<file path="config.mk">
export PLATFORM = asap7
export DESIGN_NAME = aclk_multi_controller
export DESIGN_NICKNAME = d
export VERILOG_FILES = /design/src/rtl/aclk_multi_controller.sv
export SDC_FILE = /design/constraint.sdc
export NUM_CORES = 1
export LEC_CHECK = 0
export ABC_AREA = 1
export BUFFER_PORTS_ARGS = -buffer_cell BUFx2_ASAP7_75t_R
export CAP_MARGIN = 25
export CORE_MARGIN = 3
export CORE_UTILIZATION = 55
export CORNER = BC
export DETAILED_ROUTE_END_ITERATION = 10
export PLACE_DENSITY_LB_ADDON = 0.1
export SYNTH_ARGS = -nofsm -noshare
export SYNTH_HDL_FRONTEND = slang
export SYNTH_SLANG_ARGS = --single-unit
export TNS_END_PERCENT = 100
</file>
<file path="constraint.sdc">
# times in ps, capacitances in fF
create_clock -name clock -period 520 [get_ports clock]
set_clock_uncertainty 15 [all_clocks]
set_input_delay 104 -clock clock [delete_from_list [all_inputs] [get_ports clock]]
set_output_delay 104 -clock clock [all_outputs]
set_load 2 [all_outputs]
</file>
<file path="src/rtl/aclk_multi_controller.sv">
// ---------------------------------------------------------------------------
// aclk_multi_controller
// Keypad/button controller for the 24-hour alarm clock with several alarm slots.
// A Moore FSM sequences digit entry into the key buffer and commits the entry as
// the current time or as the selected alarm. It abandons an entry after a quiet
// period and rejects a commit when too few digits have been entered.
//
// Ports
//   clock          in   system clock, rising edge
//   reset          in   synchronous, active-high
//   one_second     in   one-cycle pulse per second
//   time_button    in   commit entry as current time
//   alarm_button   in   show alarm (idle) / commit entry as alarm (entry)
//   slot_button    in   advance selected alarm slot (idle only)
//   key[3:0]       in   0-9 digit; anything else means no key
//   reset_count    out  clear seconds counter
//   load_new_a     out  write entry into alarm slot alarm_slot
//   show_a         out  display alarm slot alarm_slot
//   show_new_time  out  display key buffer
//   load_new_c     out  load entry into current-time counter
//   shift          out  shift key into buffer
//   alarm_slot     out  selected alarm slot
//   digit_count    out  digits entered in current entry
//   entry_error    out  one-cycle pulse on a rejected incomplete commit
// ---------------------------------------------------------------------------
module aclk_multi_controller #(
  parameter  int unsigned NUM_ALARMS  = 4,
  parameter  int unsigned DIGITS      = 4,
  parameter  int unsigned KEY_TIMEOUT = 10,
  parameter  int unsigned NOKEY       = 10,
  localparam int unsigned SW          = $clog2(NUM_ALARMS),
  localparam int unsigned CW          = $clog2(DIGITS + 1),
  localparam int unsigned TW          = $clog2(KEY_TIMEOUT + 1)
) (
  input  logic          clock,
  input  logic          reset,
  input  logic          one_second,
  input  logic          time_button,
  input  logic          alarm_button,
  input  logic          slot_button,
  input  logic [3:0]    key,
  output logic          reset_count,
  output logic          load_new_a,
  output logic          show_a,
  output logic          show_new_time,
  output logic          load_new_c,
  output logic          shift,
  output logic [SW-1:0] alarm_slot,
  output logic [CW-1:0] digit_count,
  output logic          entry_error
);

  typedef enum logic [2:0] {
    SHOW_TIME,
    KEY_STORED,
    KEY_WAITED,
    KEY_ENTRY,
    SHOW_ALARM,
    SET_ALARM_TIME,
    SET_CURRENT_TIME,
    ERROR
  } state_t;

  state_t        r_state;
  state_t        w_next_state;
  logic [SW-1:0] r_alarm_slot;
  logic [CW-1:0] r_digit_count;
  logic [TW-1:0] r_timer;

  logic w_key_valid;
  logic w_full;
  logic w_timeout;
  logic w_slot_inc;
  logic w_count_clr;
  logic w_timer_inc;

  // Codes 10-15 are treated exactly like NOKEY.
  assign w_key_valid = (key <= 4'd9) && (key != 4'(NOKEY));
  assign w_full      = (r_digit_count == CW'(DIGITS));
  assign w_timeout   = one_second && (r_timer == TW'(KEY_TIMEOUT - 1));

  // State and datapath registers.
  always_ff @(posedge clock) begin
    if (reset) begin
      r_state       <= SHOW_TIME;
      r_alarm_slot  <= '0;
      r_digit_count <= '0;
      r_timer       <= '0;
    end else begin
      r_state <= w_next_state;

      if (w_count_clr)
        r_digit_count <= '0;
      else if (r_state == KEY_STORED)
        r_digit_count <= r_digit_count + CW'(1);

      // Each stored key restarts the quiet-period timer; the timer saturates.
      if (r_state == KEY_STORED)
        r_timer <= '0;
      else if (w_timer_inc && (r_timer != TW'(KEY_TIMEOUT)))
        r_timer <= r_timer + TW'(1);

      if (w_slot_inc) begin
        if (r_alarm_slot == SW'(NUM_ALARMS - 1))
          r_alarm_slot <= '0;
        else
          r_alarm_slot <= r_alarm_slot + SW'(1);
      end
    end
  end

  // Next-state and datapath strobes.
  always_comb begin
    w_next_state = r_state;
    w_slot_inc   = 1'b0;
    w_count_clr  = 1'b0;
    w_timer_inc  = 1'b0;
    unique case (r_state)
      SHOW_TIME: begin
        if (alarm_button) begin
          w_next_state = SHOW_ALARM;
        end else if (w_key_valid) begin
          w_next_state = KEY_STORED;
          w_count_clr  = 1'b1;
        end else if (slot_button) begin
          w_slot_inc = 1'b1;
        end
      end
      SHOW_ALARM: begin
        if (!alarm_button) w_next_state = SHOW_TIME;
      end
      KEY_STORED: begin
        w_next_state = KEY_WAITED;
      end
      KEY_WAITED: begin
        if (w_timeout) begin
          w_next_state = SHOW_TIME;
        end else begin
          w_timer_inc = one_second;
          if (!w_key_valid) w_next_state = KEY_ENTRY;
        end
      end
      KEY_ENTRY: begin
        // A commit or any valid key (even an ignored one) masks the second pulse.
        if (alarm_button) begin
          w_next_state = w_full ? SET_ALARM_TIME : ERROR;
        end else if (time_button) begin
          w_next_state = w_full ? SET_CURRENT_TIME : ERROR;
        end else if (w_key_valid) begin
          if (!w_full) w_next_state = KEY_STORED;
        end else if (w_timeout) begin
          w_next_state = SHOW_TIME;
        end else begin
          w_timer_inc = one_second;
        end
      end
      SET_ALARM_TIME:   w_next_state = SHOW_TIME;
      SET_CURRENT_TIME: w_next_state = SHOW_TIME;
      ERROR:            w_next_state = SHOW_TIME;
      default:          w_next_state = SHOW_TIME;
    endcase
  end

  // Moore output decode of the registered state.
  always_comb begin
    reset_count   = 1'b0;
    load_new_a    = 1'b0;
    show_a        = 1'b0;
    show_new_time = 1'b0;
    load_new_c    = 1'b0;
    shift         = 1'b0;
    entry_error   = 1'b0;
    unique case (r_state)
      SHOW_ALARM: show_a = 1'b1;
      KEY_STORED: begin
        shift         = 1'b1;
        show_new_time = 1'b1;
      end
      KEY_WAITED:     show_new_time = 1'b1;
      KEY_ENTRY:      show_new_time = 1'b1;
      SET_ALARM_TIME: load_new_a = 1'b1;
      SET_CURRENT_TIME: begin
        load_new_c  = 1'b1;
        reset_count = 1'b1;
      end
      ERROR:   entry_error = 1'b1;
      default: ;
    endcase
  end

  assign alarm_slot  = r_alarm_slot;
  assign digit_count = r_digit_count;

endmodule
</file>
; Word-level counts from Yosys, hierarchy flattened
; Index checks and enable logic that the tools add are counted.
[word_totals]
in_bits = 10
out_inout_bits = 12
regBits = 12
wordCells = 66
[op_classes]
n_reduce_logical = 9
mux = 32
add_sub_neg = 3
magnitude_cmp = 1
eq_ne = 17
[op_table]
columns = op, count
row1 = 2-to-1 mux 3 bit, 10
row2 = 2-to-1 mux 1 bit, 18
row3 = case mux 3 bit (6 select lines), 1
row4 = "equality test 3 bit, second input constant", 5
row5 = "inequality test 5 bit, second input constant", 2
row6 = "inequality test 4 bit, second input constant", 2
row7 = "equality test 3 x 2 -> 1 bit, second input constant", 2
row8 = "inequality test 3 bit, second input constant", 2
row9 = OR reduction 3 bit, 2
row10 = AND reduction 5 bit, 1
row11 = "adder 4 x 1 -> 4 bit, second input constant", 1
row12 = "equality test 4 bit, second input constant", 1
row13 = "less-or-equal comparator 4 bit, second input constant", 1
row14 = 2-to-1 mux 2 bit, 2
row15 = OR reduction 2 bit, 2
row16 = "adder 3 x 1 -> 3 bit, second input constant", 1
row17 = "equality test 3 x 1 -> 1 bit, second input constant", 1
row18 = logical AND 1 bit, 3
row19 = zero test 3 bit, 1
row20 = "adder 2 x 1 -> 2 bit, second input constant", 1
row21 = "equality test 2 bit, second input constant", 1
row22 = "inequality test 2 bit, second input constant", 1
row23 = case mux 1 bit (2 select lines), 1

; Depth between registers and ports, before layout
; Gate-level depths: netlist of the first run.
[logic_depth]
word_depth = 8
mapped_depth = 8
depth_no_buf = 8

; Worst setup path after synthesis of the first run
; Ideal clock, no wire load.
[synth_timing]
path_type = input to register
start = in key[2]
end = reg r_alarm_slot[1], in the netlist alarm_slot[1]
setup_slack_ps = 280.5
arrival_ps = 209.5
required_ps = 489.9
cell_stages = 6
path_buffers = 0
setup_time_ps = 15.1
cell_sequence = OAI21x1 INVx1 NAND3x1 NOR2x1 AOI21x1 OA21x2
[synth_between]
elab_chain_len = 5
word_cells_on_any_way = 6
cone_classes = order compare: 1 / eq/ne: 1 / mux: 3 / reduce/logical: 1
[synth_rtl]
columns = element, line
row1 = from (decl), 41  ; input logic [3:0] key,
row2 = less-or-equal comparator 4 bit or inequality test 4 bit (tied branches), 78  ; assign w_key_valid = (key <= 4'd9) && (key != 4'(NOKEY));
row3 = logical AND 1 bit *, 78
row4 = 2-to-1 mux 1 bit *, 122  ; end else if (w_key_valid) begin
row5 = 2-to-1 mux 1 bit *, 120  ; if (alarm_button) begin
row6 = 2-to-1 mux 1 bit *, 118  ; unique case (r_state)
row7 = to (signal assigned), 107  ; r_alarm_slot <= r_alarm_slot + SW'(1);
row8 = to (decl), 66  ; logic [SW-1:0] r_alarm_slot;
; Every way passes the cells marked *; elsewhere a longest branch is shown, timed or not.
; A chain may end at the register's enable or synchronous reset.

; Final worst setup path of the first run
[layout_timing]
start = reg r_state[2]
end = out reset_count
[layout_between]
elab_chain_len = 2
[layout_rtl]
columns = element, line
row1 = from (decl), 64  ; state_t r_state;
row2 = from (signal assigned), 90  ; r_state <= w_next_state;
row3 = equality test 3 bit, 173  ; unique case (r_state)
row4 = 2-to-1 mux 1 bit, 173
row5 = to (decl), 42  ; output logic reset_count,
; Every way passes these cells.

==> metrics.cfg, run 1 <==
[outcome]
status = completed

[cts]
insertion_delay_ps = 31
htreeDepth = 1
cts_buffers = 3
clk_pin_slew_ps = 18
clockBufferDepth = 2
tritoncts = built
clockRootBuffer = BUFx2
ctsResizeCount = 0
cts.sinks = 12
hold_buffers = 0
postCtsSetupBuffers = 0

[timing]
period_share_pct = 54.58
rsz0062_at_grt = false
timing.slew.headroom_pct = 75.38
worstMarginPinSlew_ps = 78.79
tns_ps = 0
hold_slack_ps = 33.52
drv_slew = 0
fin_crit_ps = 283.8
hold_violations = 0
fmax_mhz = 3524
setup_viol = 0

[synthesis]
syn_nets = 136
ys_types = 25
yosysTopAreaCell = DFFHQNx1
async_flop_share_pct = 0
synthTopCellsByCount = 18 x INVx1, 18 x NOR2x1, 12 x AOI21x1, 12 x DFFHQNx1, 12 x NAND2x1
ys_ff_latch = 12
ys_seq_area_share_pct = 23.72
yosysWarnings = 1
syn_inst = 126
synth_area_leaders = DFFHQNx1 24%, NOR2x1 11%, AOI21x1 9.5%
synth_area_um2 = 14.76
synth_top_area_share_pct = 23.72
syn_area_per_cell_um2 = 0.1171
synth_ff_type = DFFHQNx1

[floorplanning]
die_area_um2 = 125.0
std_cell_rows = 18
core_um2 = 24.93
initial_core_util_pct = 59.18
ios = 22
die_x_um = 11.18
die_h_um = 11.18

[drt]
viasPerCell = 5.440
vias = 990
drc = 0
wl_um = 275
drt_first_pass_iters = 2
initialDrtViolationCount = 13
avgRoutedWirePerCell_um = 1.511
detail-route-antenna-nets = 0

[layout]
fin_nets = 157
area_growth_pct = 16.90
drive_gt1_share_pct = 34.93
post-route-util_pct = 69.18
multi_input_area_um2 = 9.871
insertedDiodeCount = 0
regArea_um2 = 3.499
fillers = 147

[hold_path]
hold_path.class = reg -> reg

[place]
place_hpwl_um = 239.6
io_buffers = 20
gp_congestion = 0.4822

[global_route]
grt.busiest_layer = M2
globalRouteTotalUtil_pct = 2.818
grt_pass1_vias = 1018
use_m4_pct = 1.702
grt_overflow = 0
grt_max_degree = 9
grt_pass1_wl_um = 453
grt_use_m2_pct = 6.014
grtUsagem3_pct = 4.949

[pwr]
power_density_nw_per_um2 = 10670
internal_power_mw = 0.09839
p_leak_nw = 10.33
ir_drop_mv = 4.630
combPwrFrac_pct = 52.5
power_mw = 0.1840
pwr-share-clk_pct = 13.8
p_switching_mw = 0.08557
p_sw_share_pct = 46.51
seq_power_share_pct = 33.7

[critical_path]
crit_path_end_kind = primary output
cp-start-kind = flip-flop
worst_ep_required_time_ps = 401
arrival_ps = 165
path_class = reg -> out
worstPathCellList = INVx2 > AND3x1 > BUFx2
slowest_delay_ps = 69
crit_slowest_cell = DFFHQNx1
cp_max_fo = 8

[flow_run]
maxCapViolations = 0

-- sequential cells by signal, indices dropped and copies added (netlist names) --
register	flops
alarm_slot	2
r_timer	4
r_state	3
digit_count	3
-- cells by family after synthesis --
group	count (synthesis)	synth area share [%]
AOI/OAI and AO/OA	27	20.16
xor gates and xnor gates	5	5.534
buffers and inverters	26	9.387
DFF	12	23.72
and+or+nand+nor	56	41.21
-- path summary, 6_finish.rpt --
| check | from | to | slack [ps] | cells after the start |
|---|---|---|---|---|
| max | r_state[2] | reset_count | 236 | 3 |
| min | r_timer[2] | r_timer[2] | 34 | 3 |
| max reg2reg | r_state[2] | alarm_slot[1] | 314 | 6 |
| min reg2reg | r_timer[2] | r_timer[2] | 34 | 3 |
-- placed cells by master (no fill, tap or decap), drive strengths merged, types with 5 or more instances in the layout --
master and n:
OAI21 6, INV 22, AND2 5, AOI21 12, DFFHQN 12, NAND3 6, NAND2 15, NOR2 22
BUF 24
-- stage by stage --
step	std cells	cell area [um2]	setup slack (ps)
global route	182	17.25	230.7
global placement	178	16.91	258.8
detailed placement	178	16.91	257.3
floorplan	126	14.76	280.5
CTS	182	17.25	235.4
finish	182	17.25	236.2
-- area by class of cell --
cell class | count | share of cell area [%]
Timing Repair Buffer | 20 | 8.453
Clock buffer | 4 | 1.944
Sequential cell | 12 | 20.29
Inverter | 22 | 6.002
Multi-Input combinational cell | 88 | 57.23
Tap cell | 36 | 6.086
-- metal layers --
| metal | share of wire (%) | wire (um) |
|---|---|---|
| M7 | 0 | 0 |
| M6 | 0 | 0 |
| M5 | 5.8 | 16 |
| M4 | 10 | 28 |
| M3 | 42 | 116 |
| M2 | 42 | 115 |
-- worst max-delay path, delay by kind of cell (launching register included) --
family / cells / cell delay (ps)
simple gates: 1 / 24
flops: 1 / 69
buf+inv: 2 / 40
-- power by group through the flow --
| stage | sequential (mW) | clock (mW) | combinational [mW] |
|---|---|---|---|
| after floorplan | 0.0587 | 0 | 0.0896 |
| after global placement | 0.0632 | 0 | 0.0967 |
| after detailed placement | 0.0636 | 0 | 0.0979 |
| after CTS | 0.0621 | 0.0255 | 0.0982 |
| after global routing | 0.0628 | 0.0266 | 0.102 |
| final | 0.0620 | 0.0253 | 0.0966 |
(Power assumes the default switching activity.)
==> inputs of run 2 (changes only) <==
--- a/config.mk
+++ b/config.mk
@@ -5,11 +5,11 @@
 export SDC_FILE = /design/constraint.sdc
 export NUM_CORES = 1
 export LEC_CHECK = 0
-export ABC_AREA = 1
+export ABC_AREA = 0
 export BUFFER_PORTS_ARGS = -buffer_cell BUFx2_ASAP7_75t_R
 export CAP_MARGIN = 25
 export CORE_MARGIN = 3
-export CORE_UTILIZATION = 55
+export CORE_UTILIZATION = 53
 export CORNER = BC
 export DETAILED_ROUTE_END_ITERATION = 10
 export PLACE_DENSITY_LB_ADDON = 0.1
==> constraint.sdc (replaced) <==
# times in ps, capacitances in fF
create_clock -name clock -period 270 [get_ports clock]
set_clock_uncertainty 15 [all_clocks]
set_input_delay 54 -clock clock [delete_from_list [all_inputs] [get_ports clock]]
set_output_delay 54 -clock clock [all_outputs]
set_load 2 [all_outputs]
==> run 2 against run 1 <==
Effect of this change: non-clock buffer count unchanged; wire length fell by 9.5%; flip-flop and latch count stayed put; global-route usage decreased by 0.10 points; total power is 73% higher; clock power increased by 49%; first-iteration DRC count is 7.7% lower; final cell count decreased by 18%; critical path depth rose by 1; critical path type unchanged; largest cell class unchanged; largest power group unchanged.
==> metrics.cfg, run 2 <==
[outcome]
status = completed

[place]
gp_congestion = 0.4970
place_hpwl_um = 212.8
io_buffers = 20
place_inst = 147

[synthesis]
synth_top_area_share_pct = 28.81
yosysMostFrequentCell = DFFHQNx1
synth_area_um2 = 12.15
yosysTopAreaCell = DFFHQNx1
ys_types = 33
async_flop_share_pct = 0
syn_inst = 98
ys_ff_latch = 12
yosysWarnings = 1
syn_area_per_cell_um2 = 0.1239
synthTopCellsByCount = 12 x DFFHQNx1, 10 x AND2x2, 10 x INVx1
synth_ff_type = DFFHQNx1
ys_seq_area_share_pct = 28.81
syn_nets = 108
synth_area_leaders = DFFHQNx1 29%, XNOR2x2 7.9%, AND2x2 7.2%

[cts]
insertion_delay_ps = 30
clk_pin_slew_ps = 17
ctsResizeCount = 0
hold_buffers = 0
postCtsSetupBuffers = 0
tritoncts = built
clockBufferDepth = 2
clockRootBuffer = BUFx2
cts.sinks = 12
cts_buffers = 3
htreeDepth = 1

[hold_path]
hold_path.class = in -> reg

[global_route]
grt_pass1_vias = 848
grt_overflow = 0
grt_pass1_wl_um = 381
globalRouteTotalUtil_pct = 2.718
grt_max_degree = 14

[timing]
fmax_mhz = 4148
setup_viol = 0
rsz0062_at_grt = false
tns_ps = 0
fin_crit_ps = 241.1
hold_violations = 0
period_share_pct = 89.29
timing.slew.headroom_pct = 77.34
worstMarginPinSlew_ps = 72.52
drv_slew = 0

[floorplanning]
die_h_um = 10.79
die_x_um = 10.79
std_cell_rows = 16
core_um2 = 20.53
die_area_um2 = 116.3
ios = 22
initial_core_util_pct = 59.16

[drt]
avgRoutedWirePerCell_um = 1.660
vias = 910
detail-route-antenna-nets = 0
initialDrtViolationCount = 12
dr_wl_m3_um = 91
drt_first_pass_iters = 2
drc = 0
route.m4.wl_um = 34
wl_um = 249
m2_length_um = 91
viasPerCell = 6.067

[pwr]
power_mw = 0.3184
power_density_nw_per_um2 = 22080
ir_drop_mv = 8.490
p_leak_nw = 9.178

[layout]
final_common_cell = BUFx2
drive_gt1_share_pct = 47.46
largest_register = r_timer
insertedDiodeCount = 0
largest_reg_flops = 4
area_growth_pct = 18.73
fin_nets = 130
final_cells = 150
fillers = 125
layout_common_cells = 23 x BUFx2, 12 x DFFHQNx1, 10 x INVx1, 10 x AND2x2, 8 x OR3x1

[critical_path]
worst_ep_required_time_ps = 201
worstPathCellList = INVx2 > OR3x1 > INVx2 > BUFx2
slowest_delay_ps = 58
cp-start-kind = flip-flop
cp_common_cell = INVx2
crit_path_end_kind = primary output
arrival_ps = 172
path_class = reg -> out
cp_max_fo = 7
crit_slowest_cell = DFFHQNx1

[flow_run]
maxCapViolations = 0

==> run 2: cell types whose count changed after synthesis, sizes merged, moves of 4 or more <==
cell	before	now
XNOR2	1	7
AOI21	12	2
NAND2	15	4
NOR2	22	3
AND4	0	4
INV	22	15
AND2	5	10
OAI21	6	1
OR3	0	10
XOR2	4	0
==> run 2: metrics by stage <==
step / worst slack [ps] / cell area, um2 / utilization [%] / hold WS (ps)
finish: 28.93 / 14.42 / 70.24 / 23.91
global route: 22.52 / 14.42 / 70.24 / 23.82
CTS: 29.50 / 14.42 / 70.24 / 24.04
detailed placement: 61.77 / 14.20 / 69.18 / 28.35
floorplan: 81.23 / 12.15 / - / 25.74
global placement: 61.98 / 14.20 / 69.18 / 27.63
==> run 2: cell type report <==
| type | instances | area, um2 | area share (%) |
|---|---|---|---|
| Clock buffer | 3 | 0.2187 | 1.517 |
| Inverter | 15 | 0.7582 | 5.258 |
| Multi-Input combinational cell | 68 | 7.552 | 52.38 |
| Sequential cell | 12 | 3.499 | 24.27 |
| Tap cell | 32 | 0.9331 | 6.471 |
| Timing Repair Buffer | 20 | 1.458 | 10.11 |
==> run 2: power breakdown <==
part | internal, mW | leakage, nW | switching [mW] | total [mW]
clock network | 0.0151 | 0.130 | 0.0226 | 0.0377
registers | 0.0888 | 1.97 | 0.0280 | 0.117
logic | 0.0847 | 7.08 | 0.0791 | 0.164
total | 0.189 | 9.18 | 0.130 | 0.318
==> run 2: critical path: cells and delay by family (launching register included) <==
| kind | cells | cell delay, ps |
|---|---|---|
| DFF | 1 | 58 |
| and+or+nand+nor | 1 | 33 |
| buffers and inverters | 3 | 48 |
==> run 2: kinds of logic after synthesis <==
kind of cell | count (synthesis) | synth area share (%)
simple gates | 47 | 37.82
compound gates | 14 | 15.01
xor+xnor | 7 | 9.364
flops | 12 | 28.81
buf+inv | 18 | 9.004
==> run 2: worst paths after layout <==
check | from | endpoint | slack, ps | cells past startpoint
worst max-delay path | r_state[2] | shift | 29 | 4
worst min-delay path | reset | r_timer[1] | 24 | 3
worst max register to register | r_state[0] | r_state[0] | 74 | 5
worst min register to register | r_timer[1] | r_timer[1] | 29 | 1
==> run 2: routing by layer <==
metal / vias up / global-route usage [%]
M4: 16 / 2.218
M1: 375 / -
M2: 459 / 5.209
M7: - / 0
M5: 2 / 2.378
M3: 58 / 3.910
M6: 0 / 0
